## config.mk

```make
export PLATFORM = ihp-sg13g2
export DESIGN_NAME = pipe_stage_reg_flat
export DESIGN_NICKNAME = d
export VERILOG_FILES = /design/src/rtl/pipe_stage_reg_if.sv /design/src/rtl/pipe_stage_reg.sv /design/src/flat_wrapper.sv
export SDC_FILE = /design/constraint.sdc
export NUM_CORES = 1
export LEC_CHECK = 0
export ABC_AREA = 1
export BUFFER_PORTS_ARGS = -buffer_cell sg13g2_buf_4
export CAP_MARGIN = 40
export CORE_UTILIZATION = 30
export DETAILED_ROUTE_END_ITERATION = 10
export PLACE_DENSITY_LB_ADDON = 0.3
export SLEW_MARGIN = 20
export SYNTH_ARGS = -nofsm -noshare
export SYNTH_HDL_FRONTEND = slang
export SYNTH_SLANG_ARGS = --single-unit
```

## constraint.sdc

```tcl
create_clock -name clk -period 1.61 [get_ports clk]
set_input_delay 0.483 -clock clk [delete_from_list [all_inputs] [get_ports clk]]
set_output_delay 0.483 -clock clk [all_outputs]
set_load 0.005 [all_outputs]
```

## src/rtl/pipe_stage_reg_if.sv

```systemverilog
// Handshake bundle between an upstream producer, one pipeline stage register
// and its downstream consumer. The master side is the producer/consumer pair
// around the stage; the slave side is the stage itself.
interface pipe_stage_reg_if #(
    parameter int DATA_W = 32,
    parameter int CTRL_W = 12
);
    logic              in_valid;
    logic              in_ready;
    logic [DATA_W-1:0] in_data;
    logic [CTRL_W-1:0] in_ctrl;
    logic              out_valid;
    logic              out_ready;
    logic [DATA_W-1:0] out_data;
    logic [CTRL_W-1:0] out_ctrl;

    modport master (
        output in_valid, in_data, in_ctrl, out_ready,
        input  in_ready, out_valid, out_data, out_ctrl
    );

    modport slave (
        input  in_valid, in_data, in_ctrl, out_ready,
        output in_ready, out_valid, out_data, out_ctrl
    );
endinterface

```

## src/rtl/pipe_stage_reg.sv

```systemverilog
// Pipeline stage register with valid/ready handshake, flush, hazard hold and
// saturating stall/flush performance counters. With SKID=1 a second entry
// absorbs one beat of downstream backpressure so in_ready never depends on
// out_ready; with SKID=0 it is a plain single-entry register.
module pipe_stage_reg #(
    parameter int DATA_W = 32,
    parameter int CTRL_W = 12,
    parameter int SKID   = 1,
    parameter int CNT_W  = 16
) (
    input  logic             clk,
    input  logic             rst,
    pipe_stage_reg_if.slave  bus,
    input  logic             flush,
    input  logic             hold,
    output logic [CNT_W-1:0] stall_cnt,
    output logic [CNT_W-1:0] flush_cnt
);

    typedef enum logic [1:0] {
        ST_EMPTY = 2'd0,
        ST_ONE   = 2'd1,
        ST_FULL  = 2'd2
    } state_t;

    state_t            r_state;
    state_t            w_state_nxt;
    logic [DATA_W-1:0] r_main_data;
    logic [CTRL_W-1:0] r_main_ctrl;
    logic [DATA_W-1:0] r_skid_data;
    logic [CTRL_W-1:0] r_skid_ctrl;
    logic              w_in_ready;
    logic              w_out_valid;
    logic              w_accept;
    logic              w_consume;
    logic              w_load_main_in;
    logic              w_load_main_skid;
    logic              w_load_skid;

    function automatic logic [CNT_W-1:0] sat_inc(input logic [CNT_W-1:0] v);
        return (&v) ? v : v + CNT_W'(1);
    endfunction

    assign w_out_valid = (r_state != ST_EMPTY);

    // Ready: the skid variant only looks at its own occupancy (no out_ready path);
    // the single-entry variant may accept into a slot being vacated this cycle.
    always_comb begin
        w_in_ready = 1'b0;
        if (SKID != 0) begin
            w_in_ready = !rst && !hold && (r_state != ST_FULL);
        end else begin
            w_in_ready = !rst && !hold && !flush && (!w_out_valid || bus.out_ready);
        end
    end

    assign w_accept  = bus.in_valid && w_in_ready;
    assign w_consume = w_out_valid && bus.out_ready;

    // Next-state and entry-movement decode; flush beats accept, consume and hold.
    always_comb begin
        w_state_nxt      = r_state;
        w_load_main_in   = 1'b0;
        w_load_main_skid = 1'b0;
        w_load_skid      = 1'b0;
        if (flush) begin
            w_state_nxt = ST_EMPTY;
        end else begin
            case (r_state)
                ST_EMPTY: begin
                    if (w_accept) begin
                        w_state_nxt    = ST_ONE;
                        w_load_main_in = 1'b1;
                    end
                end
                ST_ONE: begin
                    if (w_accept && w_consume) begin
                        w_load_main_in = 1'b1;
                    end else if (w_accept && (SKID != 0)) begin
                        w_state_nxt = ST_FULL;
                        w_load_skid = 1'b1;
                    end else if (w_consume) begin
                        w_state_nxt = ST_EMPTY;
                    end
                end
                ST_FULL: begin
                    if (w_consume) begin
                        w_state_nxt      = ST_ONE;
                        w_load_main_skid = 1'b1;
                    end
                end
                default: w_state_nxt = ST_EMPTY;
            endcase
        end
    end

    // Stage state and saturating performance counters.
    always_ff @(posedge clk) begin
        if (rst) begin
            r_state   <= ST_EMPTY;
            stall_cnt <= '0;
            flush_cnt <= '0;
        end else begin
            r_state <= w_state_nxt;
            if (flush) begin
                flush_cnt <= sat_inc(flush_cnt);
            end
            if (bus.in_valid && !w_in_ready && !flush) begin
                stall_cnt <= sat_inc(stall_cnt);
            end
        end
    end

    // Main entry: drives the output and keeps its value across bubbles.
    always_ff @(posedge clk) begin
        if (rst) begin
            r_main_data <= '0;
            r_main_ctrl <= '0;
        end else if (w_load_main_in) begin
            r_main_data <= bus.in_data;
            r_main_ctrl <= bus.in_ctrl;
        end else if (w_load_main_skid) begin
            r_main_data <= r_skid_data;
            r_main_ctrl <= r_skid_ctrl;
        end
    end

    // Skid entry: contents only matter while the state says FULL.
    always_ff @(posedge clk) begin
        if (w_load_skid) begin
            r_skid_data <= bus.in_data;
            r_skid_ctrl <= bus.in_ctrl;
        end
    end

    assign bus.in_ready  = w_in_ready;
    assign bus.out_valid = w_out_valid;
    assign bus.out_data  = r_main_data;
    assign bus.out_ctrl  = w_out_valid ? r_main_ctrl : '0;

endmodule
```

## src/flat_wrapper.sv

```systemverilog
// flat-port wrapper written by rule: the top's interface ports become plain ports
module pipe_stage_reg_flat 
#(
    parameter int DATA_W = 32,
    parameter int CTRL_W = 12,
    parameter int SKID   = 1,
    parameter int CNT_W  = 16
)
  (clk, rst, flush, hold, stall_cnt, flush_cnt, bus_in_valid, bus_in_data, bus_in_ctrl, bus_out_ready, bus_in_ready, bus_out_valid, bus_out_data, bus_out_ctrl);
  pipe_stage_reg_if #(.DATA_W(DATA_W), .CTRL_W(CTRL_W)) bus_i ();
  input  logic clk;
  input  logic rst;
  input  logic flush;
  input  logic hold;
  output logic [CNT_W-1:0] stall_cnt;
  output logic [CNT_W-1:0] flush_cnt;
  input wire logic [$bits(bus_i.in_valid)-1:0] bus_in_valid;
  input wire logic [$bits(bus_i.in_data)-1:0] bus_in_data;
  input wire logic [$bits(bus_i.in_ctrl)-1:0] bus_in_ctrl;
  input wire logic [$bits(bus_i.out_ready)-1:0] bus_out_ready;
  output wire logic [$bits(bus_i.in_ready)-1:0] bus_in_ready;
  output wire logic [$bits(bus_i.out_valid)-1:0] bus_out_valid;
  output wire logic [$bits(bus_i.out_data)-1:0] bus_out_data;
  output wire logic [$bits(bus_i.out_ctrl)-1:0] bus_out_ctrl;
  assign bus_i.in_valid = bus_in_valid;
  assign bus_i.in_data = bus_in_data;
  assign bus_i.in_ctrl = bus_in_ctrl;
  assign bus_i.out_ready = bus_out_ready;
  assign bus_in_ready = bus_i.in_ready;
  assign bus_out_valid = bus_i.out_valid;
  assign bus_out_data = bus_i.out_data;
  assign bus_out_ctrl = bus_i.out_ctrl;
  pipe_stage_reg #(.DATA_W(DATA_W), .CTRL_W(CTRL_W), .SKID(SKID), .CNT_W(CNT_W)) u_core (.clk(clk), .rst(rst), .bus(bus_i), .flush(flush), .hold(hold), .stall_cnt(stall_cnt), .flush_cnt(flush_cnt));
endmodule
```

## ihp-sg13g2_excerpts/config.mk

```make
# Excerpt of ihp-sg13g2/config.mk
# A value set with ?= is a default, which the design's own settings replace.
export DONT_USE_CELLS += \
sg13g2_lgcp_1 \
sg13g2_sighold \
sg13g2_slgcp_1 \
sg13g2_dfrbp_2
export IO_PLACER_V ?= Metal2
export IO_PLACER_H ?= Metal3
export MIN_ROUTING_LAYER    ?= Metal2
export MAX_ROUTING_LAYER    ?= Metal5
```

## ihp-sg13g2_excerpts/tech.lef

```lef
# Excerpt of ihp-sg13g2/lef/sg13g2_tech.lef
LAYER Metal1
  TYPE ROUTING ;
  DIRECTION HORIZONTAL ;
  PITCH 0.42 ;
  WIDTH 0.16 ;
END Metal1
LAYER Metal2
  TYPE ROUTING ;
  DIRECTION VERTICAL ;
  PITCH 0.48 ;
  WIDTH 0.20 ;
END Metal2
LAYER Metal3
  TYPE ROUTING ;
  DIRECTION HORIZONTAL ;
  PITCH 0.42 ;
  WIDTH 0.20 ;
END Metal3
LAYER Metal4
  TYPE ROUTING ;
  DIRECTION VERTICAL ;
  PITCH 0.48 ;
  WIDTH 0.20 ;
END Metal4
LAYER Metal5
  TYPE ROUTING ;
  DIRECTION HORIZONTAL ;
  PITCH 0.42 ;
  WIDTH 0.20 ;
END Metal5
# Excerpt of ihp-sg13g2/lef/sg13g2_stdcell.lef
SITE CoreSite
  CLASS CORE ;
  SIZE 0.48 BY 3.78 ;
END CoreSite
```

## ihp-sg13g2_excerpts/setRC.tcl

```tcl
# Excerpt of ihp-sg13g2/setRC.tcl
# kohm/um and pF/um, for estimates until the routed wires are extracted.
set_layer_rc -layer Metal2 -resistance 2.53519E-03 -capacitance 1.69121E-04
set_layer_rc -layer Metal3 -resistance 1.54329E-03 -capacitance 1.82832E-04
set_layer_rc -layer Metal4 -resistance 6.31424E-04 -capacitance 1.66454E-04
set_layer_rc -layer Metal5 -resistance 6.84051E-04 -capacitance 8.57431E-05
set_wire_rc -signal -resistance 2.07259E-03 -capacitance 1.73072E-04
set_wire_rc -clock -resistance 2.48603E-03 -capacitance 1.44812E-04
```

## ihp-sg13g2_excerpts/cells.lib

```liberty
/* Excerpt of the cell library that the flow read, with its values unchanged. Cells: for some kinds
   of gate, the type with the most total area after synthesis (run 1). Some cells of the worst setup
   path after layout (run 1) are included. Some of that path's arcs have their delay table, in full.
   Everything else is left out. */
/* ihp-sg13g2/lib/sg13g2_stdcell_typ_1p20V_25C.lib */
library (sg13g2_stdcell_typ_1p20V_25C) {
  delay_model : table_lookup;
  capacitive_load_unit (1,pf);
  leakage_power_unit : "1pW";
  time_unit : "1ns";
  voltage_unit : "1V";
  nom_temperature : 25;
  nom_voltage : 1.2;
  operating_conditions (sg13g2_stdcell_typ_1p20V_25C) {
    process : 1;
    temperature : 25;
    voltage : 1.2;
  }
  lu_table_template (TIMING_DELAY_7x7ds1) {
    variable_1 : input_net_transition;
    variable_2 : total_output_net_capacitance;
  }
  cell (sg13g2_a21oi_1) {
    area : 9.072;
    cell_leakage_power : 114.477;
    pin (Y) {
      direction : "output";
      function : "!((A1*A2)+B1)";
    }
    pin (A1) {
      direction : "input";
      capacitance : 0.00301392;
    }
    pin (A2) {
      direction : "input";
      capacitance : 0.00304949;
    }
    pin (B1) {
      direction : "input";
      capacitance : 0.00287829;
    }
  }
  cell (sg13g2_dfrbpq_1) {
    area : 48.9888;
    cell_leakage_power : 510.516;
    pin (Q) {
      direction : "output";
      function : "IQ";
    }
    pin (CLK) {
      direction : "input";
      capacitance : 0.00276968;
    }
    pin (D) {
      direction : "input";
      capacitance : 0.00141962;
    }
    pin (RESET_B) {
      direction : "input";
      capacitance : 0.00508666;
    }
    ff (IQ,IQN) {
      clear : "RESET_B'";
      clocked_on : "CLK";
      next_state : "D";
    }
  }
  cell (sg13g2_dfrbpq_2) {
    area : 50.8032;
    pin (Q) {
      direction : "output";
      function : "IQ";
      timing () {
        related_pin : "CLK";
        timing_sense : non_unate;
        timing_type : rising_edge;
        cell_rise (TIMING_DELAY_7x7ds1) {
          index_1 ("0.0186, 0.0966, 0.174, 0.3294, 0.6408, 1.263, 2.5074");
          index_2 ("0.001, 0.0468, 0.078, 0.1296, 0.216, 0.36, 0.6");
          values ( \
            "0.167479, 0.239245, 0.282804, 0.354412, 0.474129, 0.673521, 1.006", \
            "0.205028, 0.276785, 0.320311, 0.392013, 0.511729, 0.711206, 1.04357", \
            "0.230715, 0.302456, 0.345941, 0.417511, 0.537241, 0.736556, 1.0695", \
            "0.269105, 0.340814, 0.384362, 0.455974, 0.575667, 0.774967, 1.10725", \
            "0.3243, 0.396061, 0.439583, 0.511148, 0.630938, 0.830225, 1.16242", \
            "0.400433, 0.47233, 0.515871, 0.587529, 0.707205, 0.906748, 1.23883", \
            "0.502744, 0.575123, 0.618683, 0.690349, 0.810033, 1.00941, 1.34157" \
          );
        }
      }
    }
    pin (CLK) {
      direction : "input";
      capacitance : 0.00277906;
    }
    pin (D) {
      direction : "input";
      capacitance : 0.00142328;
    }
    pin (RESET_B) {
      direction : "input";
      capacitance : 0.00513072;
    }
    ff (IQ,IQN) {
      clear : "RESET_B'";
      clocked_on : "CLK";
      next_state : "D";
    }
  }
  cell (sg13g2_mux2_1) {
    area : 18.144;
    cell_leakage_power : 246.339;
    pin (X) {
      direction : "output";
      function : "(!S*A0)+(S*A1)";
    }
    pin (A0) {
      direction : "input";
      capacitance : 0.00278055;
    }
    pin (A1) {
      direction : "input";
      capacitance : 0.00288461;
    }
    pin (S) {
      direction : "input";
      capacitance : 0.00505031;
    }
  }
  cell (sg13g2_nand4_1) {
    area : 10.8864;
    pin (Y) {
      direction : "output";
      function : "!(A*B*C*D)";
      timing () {
        related_pin : "B";
        timing_sense : negative_unate;
        timing_type : combinational;
        cell_fall (TIMING_DELAY_7x7ds1) {
          index_1 ("0.0186, 0.0966, 0.174, 0.3294, 0.6408, 1.263, 2.5074");
          index_2 ("0.001, 0.0234, 0.039, 0.0648, 0.108, 0.18, 0.3");
          values ( \
            "0.0712232, 0.249198, 0.371532, 0.573904, 0.912287, 1.4768, 2.41725", \
            "0.0971045, 0.281225, 0.404159, 0.607289, 0.945852, 1.51009, 2.45048", \
            "0.115536, 0.311595, 0.435433, 0.638403, 0.97753, 1.54208, 2.48256", \
            "0.142168, 0.366828, 0.495835, 0.701153, 1.0408, 1.60588, 2.54714", \
            "0.179651, 0.458491, 0.602686, 0.821321, 1.16821, 1.73442, 2.67545", \
            "0.235331, 0.597597, 0.774187, 1.02576, 1.4034, 1.98936, 2.93715", \
            "0.322433, 0.80121, 1.02814, 1.34115, 1.78887, 2.44142, 3.4374" \
          );
        }
      }
    }
    pin (A) {
      direction : "input";
      capacitance : 0.00287103;
    }
    pin (B) {
      direction : "input";
      capacitance : 0.00301034;
    }
    pin (C) {
      direction : "input";
      capacitance : 0.00302907;
    }
    pin (D) {
      direction : "input";
      capacitance : 0.00299934;
    }
  }
}
```

# [Cells and area after synthesis (run 1), for the excerpt's cell types]
[synth_cell_usage] lib_cell="dfrbpq_1" count=122 total_area_um2=5976.6
[synth_cell_usage] lib_cell="mux2_1" count=44 total_area_um2=798.3
[synth_cell_usage] lib_cell="a21oi_1" count=69 total_area_um2=626.0
[synth_cell_usage] lib_cell="nand4_1" count=2 total_area_um2=21.8
[synth_cell_usage] lib_cell="other types (21)" count=301 total_area_um2=2634.7
[synth_cell_usage] lib_cell="total" count=538 total_area_um2=10057.4

# [Slew, load and delay along the final worst setup path (run 1)]
# Extracted parasitics: loads include the wires, and delays are computed at the effective capacitance, not at the whole load.
[layout_launch] kind="register to register" launch_clk_at_ns=0.3755
[layout_arcs] lib_cell="dfrbpq_2" pins="CLK to Q" edge_in_out="rise to rise" wire_delay_in_ns=0.0000 input_transition_ns=0.0238 load_cap_pF=0.0102 arc_delay_ns=0.1844
[layout_arcs] lib_cell="nand2_2" pins="B to Y" edge_in_out="rise to fall" wire_delay_in_ns=0.0001 input_transition_ns=0.0350 load_cap_pF=0.0100 arc_delay_ns=0.0586
[layout_arcs] lib_cell="nor3_2" pins="C to Y" edge_in_out="fall to rise" wire_delay_in_ns=0.0001 input_transition_ns=0.0430 load_cap_pF=0.0092 arc_delay_ns=0.0909
[layout_arcs] lib_cell="nand4_1" pins="B to Y" edge_in_out="rise to fall" wire_delay_in_ns=0.0001 input_transition_ns=0.0934 load_cap_pF=0.0122 arc_delay_ns=0.1882
[layout_arcs] lib_cell="nor3_2" pins="C to Y" edge_in_out="fall to rise" wire_delay_in_ns=0.0002 input_transition_ns=0.1669 load_cap_pF=0.0163 arc_delay_ns=0.1587
[layout_arcs] lib_cell="nand3_1" pins="A to Y" edge_in_out="rise to fall" wire_delay_in_ns=0.0004 input_transition_ns=0.1491 load_cap_pF=0.0087 arc_delay_ns=0.1359
[layout_arcs] lib_cell="nor3_2" pins="C to Y" edge_in_out="fall to rise" wire_delay_in_ns=0.0000 input_transition_ns=0.1103 load_cap_pF=0.0086 arc_delay_ns=0.1081
[layout_arcs] lib_cell="nand3_1" pins="A to Y" edge_in_out="rise to fall" wire_delay_in_ns=0.0001 input_transition_ns=0.1001 load_cap_pF=0.0097 arc_delay_ns=0.1281
[layout_arcs] lib_cell="buf_8" pins="A to X" edge_in_out="fall to fall" wire_delay_in_ns=0.0001 input_transition_ns=0.1098 load_cap_pF=0.0533 arc_delay_ns=0.1228
[layout_arcs] lib_cell="buf_1" pins="A to X" edge_in_out="fall to fall" wire_delay_in_ns=0.0014 input_transition_ns=0.0369 load_cap_pF=0.0076 arc_delay_ns=0.0766
[layout_arcs] lib_cell="nand3_1" pins="A to Y" edge_in_out="fall to rise" wire_delay_in_ns=0.0001 input_transition_ns=0.0328 load_cap_pF=0.0097 arc_delay_ns=0.0560
[layout_arcs] lib_cell="nand2_1" pins="A to Y" edge_in_out="rise to fall" wire_delay_in_ns=0.0001 input_transition_ns=0.0619 load_cap_pF=0.0047 arc_delay_ns=0.0601
[layout_arcs] lib_cell="nor2_1" pins="B to Y" edge_in_out="fall to rise" wire_delay_in_ns=0.0001 input_transition_ns=0.0456 load_cap_pF=0.0022 arc_delay_ns=0.0506
[layout_path_end] arrival_ns=1.7971 required_ns=1.8677 path_slack_ns=0.0706

==> reports/qor.yml, run 1 <==
status:
  status: "finished with violations"
  violations: "max-fanout violations"
floorplanning:
  ios: 128
  rows: 48
  dieArea_mm2: 0.0476
  taps: 0
  fp.dieW_um: 218
  fp.dieH_um: 218
  initial_core_util_pct: 30.4
  fp.coreArea_mm2: 0.0331
sta:
  setup_ws_ns: 0.0706
  hold_slack_ns: 0.297
  finalSetupViolations: 0
  drv_fanout: 1
  fin_crit_ns: 1.54
  maxSlewHeadroom_pct: 90.2
  fin_crit_sh_pct: 95.6
  fmax_mhz: 650
  worstMarginPinSlew_ns: 0.245
  final_hold_viol_count: 0
  fin_tns_setup_ns: 0
  clock_skew_ns: 0.0212
  grt_setup_unrepaired: "yes"
  maxSlewViolCount: 0
global_route:
  grt_max_degree: 17
  grt_pass1_vias: 5008
  antenna_found_initial: 0
  grt-ovfl-total: 0
  grt_pass1_wl_um: 33200
  grt_usage_pct: 6.16
power_and_ir_drop:
  p_leak_nw: 1230
  power_per_cell_area_mw_per_mm2: 571
  ir_drop_mv: 14.3
cts:
  cts_root_buf: "buf_8"
  htreeDepth: 5
  cts.sinks: 122
  clk_pin_slew_worst_paths_ns: 0.02
  cts_tree: "built"
  cts_buffers: 49
  clock_latency_ns: 0.38
  clockBufferDepth: 3
yosys:
  synthTopCellsByCount: "122 x dfrbpq_1, 84 x nand2_1, 69 x a21oi_1"
  netlist.area_leader.share_pct: 59.4
  synth.top_cells.by_area: "dfrbpq_1 59%, mux2_1 7.9%, a21oi_1 6.2%, nand2_1 6.1%, a22oi_1 4.7%"
  synth_most_common_cell: "dfrbpq_1"
  avgSynthCellArea_um2: 18.7
  synth_warnings: 1
  syn_area_mm2: 0.0101
  synth_flop_cell: "dfrbpq_1"
  ys_seq_elements: 122
  ys_types: 25
  syn_inst: 538
  yosysTopAreaCell: "dfrbpq_1"
  seq_area_frac_synth_pct: 59.4
placement:
  dp_cells: 839
  post-place-ws_ns: -0.181
  place_congestion: 0.519
  portBuffers: 127
  dp_hpwl_um: 16500
route:
  drc_errors: 0
  drt-pass1-iter-count: 4
  ant_nets: 0
  via_per_inst: 5.09
  drtIter0Drc: 130
  routed_wl_um: 21600
  vias: 4601
  detail_route.wl_per_cell_um: 23.9
finish:
  drive_above_1_share_pct: 29.0
  area_growth_pct: 51.8
  diodes: 0
  finish.net_count: 950
  fin_cells: 904
critical_path:
  cp.required_ns: 1.87
  start_kind: "flop"
  cp-end-kind: "flop"
  arrival_ns: 1.80
  reg2reg_slack_ns: 0.07
  crit_fanout: 7
  r2r_start: "u_core.flush_cnt[1]"
  worstSetupStartpoint: "u_core.flush_cnt[1]"
  path_class: "reg2reg"
worst_hold_path:
  holdCritStartpoint: "u_core.r_main_ctrl[7]"
  hp-class: "reg2reg"
flow_run:
  maxCapViolations: 0
-- final timing paths --
| kind | cells past startpoint | endpoint |
|---|---|---|
| max | 12 | u_core.flush_cnt[5] |
| max reg2reg | 12 | u_core.flush_cnt[5] |
| min | 2 | u_core.r_main_ctrl[7] |
| min reg2reg | 2 | u_core.r_main_ctrl[7] |
-- cells by family (layout without fill, tap and decap cells) --
logic type / Yosys count / in the layout / share of synthesized area, %
and+or+nand+nor: 182 / 182 / 14.8
DFF: 122 / 122 / 59.4
AOI/OAI and AO/OA: 120 / 120 / 11.8
buffers and inverters: 61 / 306 / 4.80
muxes: 44 / 44 / 7.94
xor gates and xnor gates: 8 / 8 / 1.15
other: 1 / 122 / 0.0722
-- state kept, by name, indices dropped and copies added, names as in the netlist --
signal	flops
u_core.r_state	2
u_core.stall_cnt	16
u_core.r_main_ctrl	12
u_core.bus.out_data	32
u_core.r_skid_data	32
u_core.flush_cnt	16
u_core.r_skid_ctrl	12
-- power by group --
| group | internal [mW] | switching (mW) |
|---|---|---|
| sequential | 4.25 | 0.0356 |
| clock | 2.95 | 1.16 |
| combinational | 0.177 | 0.153 |
-- stage by stage --
stage | total power, mW | instance area [µm²] | util, %
global placement | 4.63 | 13400 | 40.6
CTS | 8.77 | 15000 | 45.3
global route | 9.00 | 15300 | 46.1
detailed placement | 4.63 | 13400 | 40.6
finish | 8.72 | 15300 | 46.1
floorplan | 4.46 | 11000 | -
-- area by class of cell --
class | count | area [µm²]
clock buffers | 49 | 1500
clock inverters | 6 | 32.7
fillers | 1944 | 17800
inverters | 28 | 171
multi-input cells | 354 | 3710
flip-flops and latches | 122 | 5990
tie cells | 122 | 885
repair buffers | 223 | 2980
-- timing repair --
item,CTS,global route
hold endpoints to repair,0,0
setup endpoints to repair,13,72
setup buffers,1,9
pin swaps,1,10
hold buffers,0,0
resized for setup,2,41
-- metal layers --
| metal | wire length, µm | GRT usage (%) |
|---|---|---|
| Metal5 | 0 | 0 |
| Metal4 | 248 | 0.0556 |
| Metal3 | 9600 | 10.2 |
| Metal2 | 11700 | 14.9 |
-- cells in the final DEF (no fill, tap or decap), types with 5 or more instances in the layout --
master / instances
buf_1: 60
dfrbpq_1: 116
nor3_1: 10
tiehi: 122
xnor2_1: 8
buf_8: 50
nor2b_2: 5
nand2_1: 71
buf_4: 131
a22oi_1: 44
mux2_1: 44
nand3_1: 19
a21oi_1: 65
nor2_1: 25
buf_16: 19
nand2_2: 17
nor2_2: 6
dfrbpq_2: 6
nor2b_1: 16
buf_2: 12
nor3_2: 6
inv_1: 28
-- worst max-delay path, stage by stage (launching register included) --
cell and delay [ns]:
dfrbpq_2 0.18, nand2_2 0.06, nor3_2 0.09, nand4_1 0.19, nor3_2 0.16, nand3_1 0.14, nor3_2 0.11, nand3_1 0.13
buf_8 0.12, buf_1 0.08, nand3_1 0.06, nand2_1 0.06, nor2_1 0.05
Note: power is estimated with default switching activity, not from simulation.
==> run 2, diff against run 1 <==
--- a/config.mk
+++ b/config.mk
@@ -8,7 +8,8 @@
 export ABC_AREA = 1
 export BUFFER_PORTS_ARGS = -buffer_cell sg13g2_buf_4
 export CAP_MARGIN = 40
-export CORE_UTILIZATION = 30
+export CORE_MARGIN = 20
+export CORE_UTILIZATION = 49
 export DETAILED_ROUTE_END_ITERATION = 10
 export PLACE_DENSITY_LB_ADDON = 0.3
 export SLEW_MARGIN = 20
==> run 2 against run 1 <==
The flow still finishes with violations (max-fanout violations). Combinational power decreased by 2%. Register-to-register slack about the same. Hold slack improved by 0.0058 ns. Fmax increased by 0.86%. Wire length increased by 0.51%. First-iteration DRC count increased by 51%.
==> reports/qor.yml, run 2 (synthesis gave the netlist of run 1 again) <==
critical_path:
  cp.required_ns: 1.85  # -0.02 ns
  cp-end-kind: "flop"
  arrival_ns: 1.76  # -0.04 ns
  path_class: "reg2reg"
  crit_fanout: 3  # -4
  start_kind: "flop"
power_and_ir_drop:
  clockPowerShare_pct: 47.0  # about the same
  power_frac_seq_pct: 49.3  # +0.2 points
  power_switching_mw: 1.34  # -0.73%
  p_leak_nw: 444  # -64%
  netSwitchingFraction_pct: 15.3  # -0.070 points
  power_per_cell_area_mw_per_mm2: 576  # +0.85%
  pwr-share-comb_pct: 3.7  # about the same
  power.internal_mw: 7.36  # -0.18%
  ir_drop_mv: 12.3  # -14%
  total_power_mw: 8.70  # -0.27%
sta:
  fmax_mhz: 655  # +0.86%
  fin_crit_ns: 1.53  # -0.0132 ns
  maxSlewViolCount: 0  # unchanged
  maxSlewHeadroom_pct: 87.9  # -2.3 points
  worstMarginPinSlew_ns: 0.304  # +0.0587 ns
  clock_skew_ns: 0.00524  # -0.0159 ns
  final_hold_viol_count: 0  # unchanged
  grt_setup_unrepaired: "yes"
  drv_fanout: 1  # unchanged
  fin_crit_sh_pct: 94.8  # -0.82 points
  fin_tns_setup_ns: 0  # unchanged
  finalSetupViolations: 0  # unchanged
status:
  violations: "max-fanout violations"
  status: "finished with violations"
route:
  routed_wl_um: 21700  # +0.51%
  drtIter0Drc: 196  # +51%
  ant_nets: 0  # unchanged
  via_per_inst: 5.36  # +5.4%
  drc_errors: 0  # unchanged
  vias: 4823  # +4.8%
  drt-pass1-iter-count: 4  # unchanged
  detail_route.wl_per_cell_um: 24.1  # +1.1%
placement:
  post_dp_cell_area_mm2: 0.0133  # -0.80%
  portBuffers: 127  # unchanged
  dp_hpwl_um: 16500  # about the same
  place_congestion: 0.542  # +4.4%
flow_run:
  maxCapViolations: 0  # unchanged
finish:
  final_cell_mix: "141 x buf_4, 122 x tiehi, 119 x dfrbpq_1"
  diodes: 0  # unchanged
  final_common_cell: "buf_4"
  drive_above_1_share_pct: 29.1  # +0.16 points
  fin_area_mm2: 0.0151  # -1.1%
  area_growth_pct: 50.1
  finish.net_count: 945  # -0.53%
cts:
  cts_root_buf: "buf_8"
  cts_tree: "built"
  clk_pin_slew_worst_paths_ns: 0.02  # about the same
  clock_latency_ns: 0.36  # -0.02 ns
  htreeDepth: 5  # unchanged
  cts.sinks: 122  # unchanged
  holdBufCountCts: 0  # unchanged
  cts_buffers: 49  # unchanged
  clockBufferDepth: 3  # unchanged
floorplanning:
  initial_core_util_pct: 50.3  # +20 points
  fp.dieW_um: 183  # -16%
  fp.dieH_um: 183  # -16%
  dieArea_mm2: 0.0336  # -29%
  ios: 128  # unchanged
  fp.coreArea_mm2: 0.0200  # -40%
  rows: 37  # -23%
  taps: 0  # unchanged
global_route:
  grt-ovfl-total: 0  # unchanged
  grt_usage_pct: 8.58  # +2.4 points
  grt_pass1_vias: 5026  # +0.36%
  antenna_found_initial: 0  # unchanged
  grt_max_degree: 17  # unchanged
  grt_pass1_wl_um: 33300  # +0.22%
worst_hold_path:
  hp-class: "reg2reg"
run 2: power by group through the flow:
stage / clock network, mW / logic, mW / registers, mW
6_report: 4.09 / 0.325 / 4.29
3_5_place_dp: 0 / 0.312 / 4.32
5_1_grt: 4.29 / 0.359 / 4.29
3_3_place_gp: 0 / 0.304 / 4.31
2_1_floorplan: 0 / 0.151 / 4.31
4_1_cts: 4.13 / 0.316 / 4.29
run 2: what timing repair did:
item | in CTS | in global routing
setup buffers | 0 | 15
resized for setup | 0 | 35
setup endpoints to repair | 0 | 53
run 2: worst paths after layout:
path	to	slack, ns	startpoint	depth (start not counted)
setup / recovery	u_core.flush_cnt[5]	0.08	u_core.flush_cnt[1]	17
hold / removal	u_core.r_main_ctrl[2]	0.30	u_core.r_main_ctrl[2]	2
setup reg to reg	u_core.flush_cnt[5]	0.08	u_core.flush_cnt[1]	17
hold reg to reg	u_core.r_main_ctrl[2]	0.30	u_core.r_main_ctrl[2]	2
run 2: cell type report:
| class | count | area, µm² |
|---|---|---|
| tie cells | 122 | 885 |
| flip-flops and latches | 122 | 5980 |
| clock buffers | 49 | 1500 |
| multi-input cells | 354 | 3720 |
| clock inverters | 6 | 32.7 |
| repair buffers | 218 | 2810 |
| fillers | 804 | 4900 |
| inverters | 28 | 163 |
run 2: metrics by stage:
stage	utilization, %	hold slack [ns]	worst slack, ns	std cells
2_1_floorplan	-	0.281	-0.0493	659
3_3_place_gp	66.6	0.291	-0.115	830
3_5_place_dp	66.6	0.297	-0.159	830
4_1_cts	74.3	0.305	0.00880	885
5_1_grt	75.5	0.298	-0.0622	899
6_report	75.5	0.302	0.0838	899
run 2: per-layer routing:
layer   GRT usage (%)  vias to the layer above  wire length (µm)
Metal2           22.5                     2170             12200
Metal5              0                        -                 0
Metal4              0                        0               422
Metal3           12.9                      101              9110
Metal1              -                     2552                 -
run 2: worst max-delay path, stage by stage (launching register included):
cell      delay, ns
dfrbpq_2       0.18
nand2_2        0.07
nor3_2         0.10
buf_1          0.09
buf_1          0.07
buf_1          0.07
buf_1          0.06
buf_1          0.06
buf_1          0.06
buf_1          0.06
buf_1          0.07
buf_1          0.06
buf_1          0.10
nand2_1        0.07
nor2_2         0.08
nand3_1        0.11
nand2_1        0.07
nor2_2         0.03
==> run 3, diff against run 2 <==
--- a/config.mk
+++ b/config.mk
@@ -5,11 +5,10 @@
 export SDC_FILE = /design/constraint.sdc
 export NUM_CORES = 1
 export LEC_CHECK = 0
-export ABC_AREA = 1
 export BUFFER_PORTS_ARGS = -buffer_cell sg13g2_buf_4
 export CAP_MARGIN = 40
 export CORE_MARGIN = 20
-export CORE_UTILIZATION = 49
+export CORE_UTILIZATION = 35
 export DETAILED_ROUTE_END_ITERATION = 10
 export PLACE_DENSITY_LB_ADDON = 0.3
 export SLEW_MARGIN = 20
==> run 3 against run 2 <==
The run still ends with max-fanout violations unresolved. Clock-buffer cell count did not move. Design area fell by 3.8%. Non-clock buffer count fell by 34. Combinational power fell by 18%. Critical endpoint is now bus_out_ctrl[7]. Highest routed layer unchanged.
==> reports/qor.yml, run 3 <==
sta:
  fin_crit_sh_pct: 91.9  # -2.9 points
  fmax_mhz: 676  # +3.2%
  clock_skew_ns: 0.00505  # -0.000194 ns
  hold_slack_ns: 0.269  # -0.0334 ns
  grt_setup_unrepaired: "no"
  finalSetupViolations: 0  # unchanged
  fin_tns_setup_ns: 0  # unchanged
  final_hold_viol_count: 0  # unchanged
  maxSlewHeadroom_pct: 90.0  # +2.1 points
  maxSlewViolCount: 0  # unchanged
  drv_fanout: 1  # unchanged
  fin_crit_ns: 1.48  # -0.0472 ns
  worstMarginPinSlew_ns: 0.250  # -0.0538 ns
yosys:
  ys_seq_elements: 122  # unchanged
  syn_inst: 511  # -5.0%
  synth_warnings: 1  # unchanged
  yosysTopAreaCell: "dfrbpq_1"
  avgSynthCellArea_um2: 19.7  # +5.5%
  synthTopCellsByCount: "122 x dfrbpq_1, 57 x a21oi_1, 55 x nand2_1"
  syn_area_mm2: 0.0101  # +0.20%
  synth.top_cells.by_area: "dfrbpq_1 59%, mux2_1 8.5%, a21oi_1 5.1%, a22oi_1 4.8%, nand2_1 4.0%"
  seq_area_frac_synth_pct: 59.3  # -0.12 points
  netlist.area_leader.share_pct: 59.3  # -0.12 points
  synth_flop_cell: "dfrbpq_1"
  ys_types: 34  # +36%
  synth_most_common_cell: "dfrbpq_1"
global_route:
  grt_max_degree: 17  # unchanged
  grt-ovfl-total: 0  # unchanged
  grt_pass1_vias: 4724  # -6.0%
  grt_pass1_wl_um: 32600  # -1.9%
  grt_usage_pct: 6.47  # -2.1 points
  antenna_found_initial: 0  # unchanged
route:
  drc_errors: 0  # unchanged
  ant_nets: 0  # unchanged
  drt-pass1-iter-count: 4  # unchanged
  detail_route.wl_per_cell_um: 25.1  # +3.9%
  vias: 4440  # -7.9%
  routed_wl_um: 20900  # -3.6%
  drtIter0Drc: 190  # -3.1%
  via_per_inst: 5.32  # -0.77%
power_and_ir_drop:
  ir_drop_mv: 15.8  # +28%
  power_frac_seq_pct: 49.3  # about the same
  clockPowerShare_pct: 47.6  # +0.6 points
  p_leak_nw: 963  # +120%
  power_switching_mw: 1.32  # -1.2%
  power_per_cell_area_mw_per_mm2: 594  # +3.0%
  netSwitchingFraction_pct: 15.3  # -0.059 points
  power.internal_mw: 7.31  # -0.80%
  pwr-share-comb_pct: 3.1  # -0.6 points
finish:
  finish.net_count: 880  # -6.9%
  regArea_mm2: 0.00598  # about the same
  final_cell_mix: "134 x buf_4, 122 x tiehi, 120 x dfrbpq_1"
  multi_input_area_mm2: 0.00364  # -2.1%
  area_growth_pct: 44.2
  fillers: 1563  # +94%
  diodes: 0  # unchanged
  drive_above_1_share_pct: 25.4  # -3.7 points
  final_common_cell: "buf_4"
flow_run:
  maxCapViolations: 0  # unchanged
worst_hold_path:
  hp-class: "in2reg"
  holdPathStages: 2  # unchanged
critical_path:
  reg2reg_slack_ns: 0.32  # +0.24 ns
  path_class: "reg2out"
  cp.required_ns: 1.13  # -0.72 ns
  start_kind: "flop"
  worst-r2r-cell-count: 7  # -10
  r2r_start: "u_core.r_state[1]"
  crit_path_end: "bus_out_ctrl[7]"
  cp-end-kind: "output port"
  arrival_ns: 1.00  # -0.76 ns
  reg2reg_to: "u_core.r_main_ctrl[5]"
  worstSetupStartpoint: "u_core.r_state[1]"
  crit_fanout: 7  # +4
cts:
  cts_root_buf: "buf_8"
  cts.sinks: 122  # unchanged
  clock_latency_ns: 0.36  # about the same
  cts_tree: "built"
  cts_buffers: 49  # unchanged
  clockBufferDepth: 3  # unchanged
  holdBufCountCts: 0  # unchanged
  htreeDepth: 5  # unchanged
  clk_pin_slew_worst_paths_ns: 0.03  # about the same
floorplanning:
  fp.dieH_um: 210  # +14%
  ios: 128  # unchanged
  dieArea_mm2: 0.0440  # +31%
  fp.dieW_um: 210  # +14%
  taps: 0  # unchanged
  rows: 44  # +19%
  initial_core_util_pct: 35.8  # -15 points
  fp.coreArea_mm2: 0.0282  # +41%
placement:
  dp_hpwl_um: 16200  # -1.6%
  place_congestion: 0.557  # +2.9%
  portBuffers: 127  # unchanged
status:
  status: "finished with violations"
  violations: "max-fanout violations"
[run 3: cell count changes after synthesis, sizes merged, moves of 5 or more]
cell   delta
and3      +5
nor4     +12
a21oi     -9
inv      -13
nand2    -32
nand4     +5
nor2      -5
nand3    -11
[run 3: cells by family (layout without fill, tap and decap cells)]
kind of cell | after synthesis | count (layout) | synth area share (%)
simple gates | 165 | 165 | 14.8
buf+inv | 52 | 254 | 4.52
compound gates | 113 | 113 | 11.3
mux | 47 | 47 | 8.46
flops | 122 | 122 | 59.3
other cells | 1 | 122 | 0.0720
xor+xnor | 11 | 11 | 1.58
[run 3: worst min-delay path by stage]
stage	start	to
after CTS	rst	u_core.flush_cnt[13]
after floorplan	u_core.r_main_ctrl[0]	u_core.r_main_ctrl[0]
after detailed placement	u_core.r_main_ctrl[1]	u_core.r_main_ctrl[1]
after global routing	rst	u_core.flush_cnt[13]
final	rst	u_core.flush_cnt[15]
after global placement	u_core.r_main_ctrl[9]	u_core.r_main_ctrl[9]
[run 3: metal layers]
| layer | track usage (%) | wire [µm] |
|---|---|---|
| Metal5 | 0 | 0 |
| Metal4 | 0 | 61 |
| Metal3 | 10.6 | 9440 |
| Metal2 | 15.9 | 11400 |
[run 3: metrics by stage]
step	cell area, µm²	setup slack (ns)	utilization (%)	total power, mW	std cells
final	14500	0.131	51.6	8.62	834
after global routing	14500	0.0234	51.6	8.90	834
after CTS	14500	0.0342	51.6	8.69	834
after detailed placement	13000	0.0241	46.1	4.55	779
after global placement	13000	0.0628	46.1	4.54	779
after floorplan	11000	0.188	-	4.40	632
[run 3: power groups by stage]
| stage | Clock (mW) | Sequential (mW) | Combinational (mW) |
|---|---|---|---|
| 3_3_place_gp | 0 | 4.28 | 0.257 |
| 3_5_place_dp | 0 | 4.28 | 0.261 |
| 5_1_grt | 4.34 | 4.26 | 0.294 |
| 6_report | 4.11 | 4.25 | 0.265 |
| 2_1_floorplan | 0 | 4.27 | 0.124 |
| 4_1_cts | 4.17 | 4.25 | 0.263 |
[run 3: final cells by class]
class | instances | area share (%)
Clock inverter | 6 | 0.225
Multi-Input combinational cell | 336 | 25.1
Clock buffer | 49 | 10.4
Tie cell | 122 | 6.09
Timing Repair Buffer | 184 | 16.5
Inverter | 15 | 0.562
Sequential cell | 122 | 41.2
[run 3: what timing repair did]
action,CTS,global route
pin swaps,0,0
setup endpoints to repair,9,6
setup buffers,0,0
gates resized for setup,1,2
[run 3: critical path, cell delays in order, from the launching register on]
cell	delay [ns]
dfrbpq_2	0.21
nor2_2	0.14
buf_1	0.14
nor2b_1	0.06
buf_4	0.08
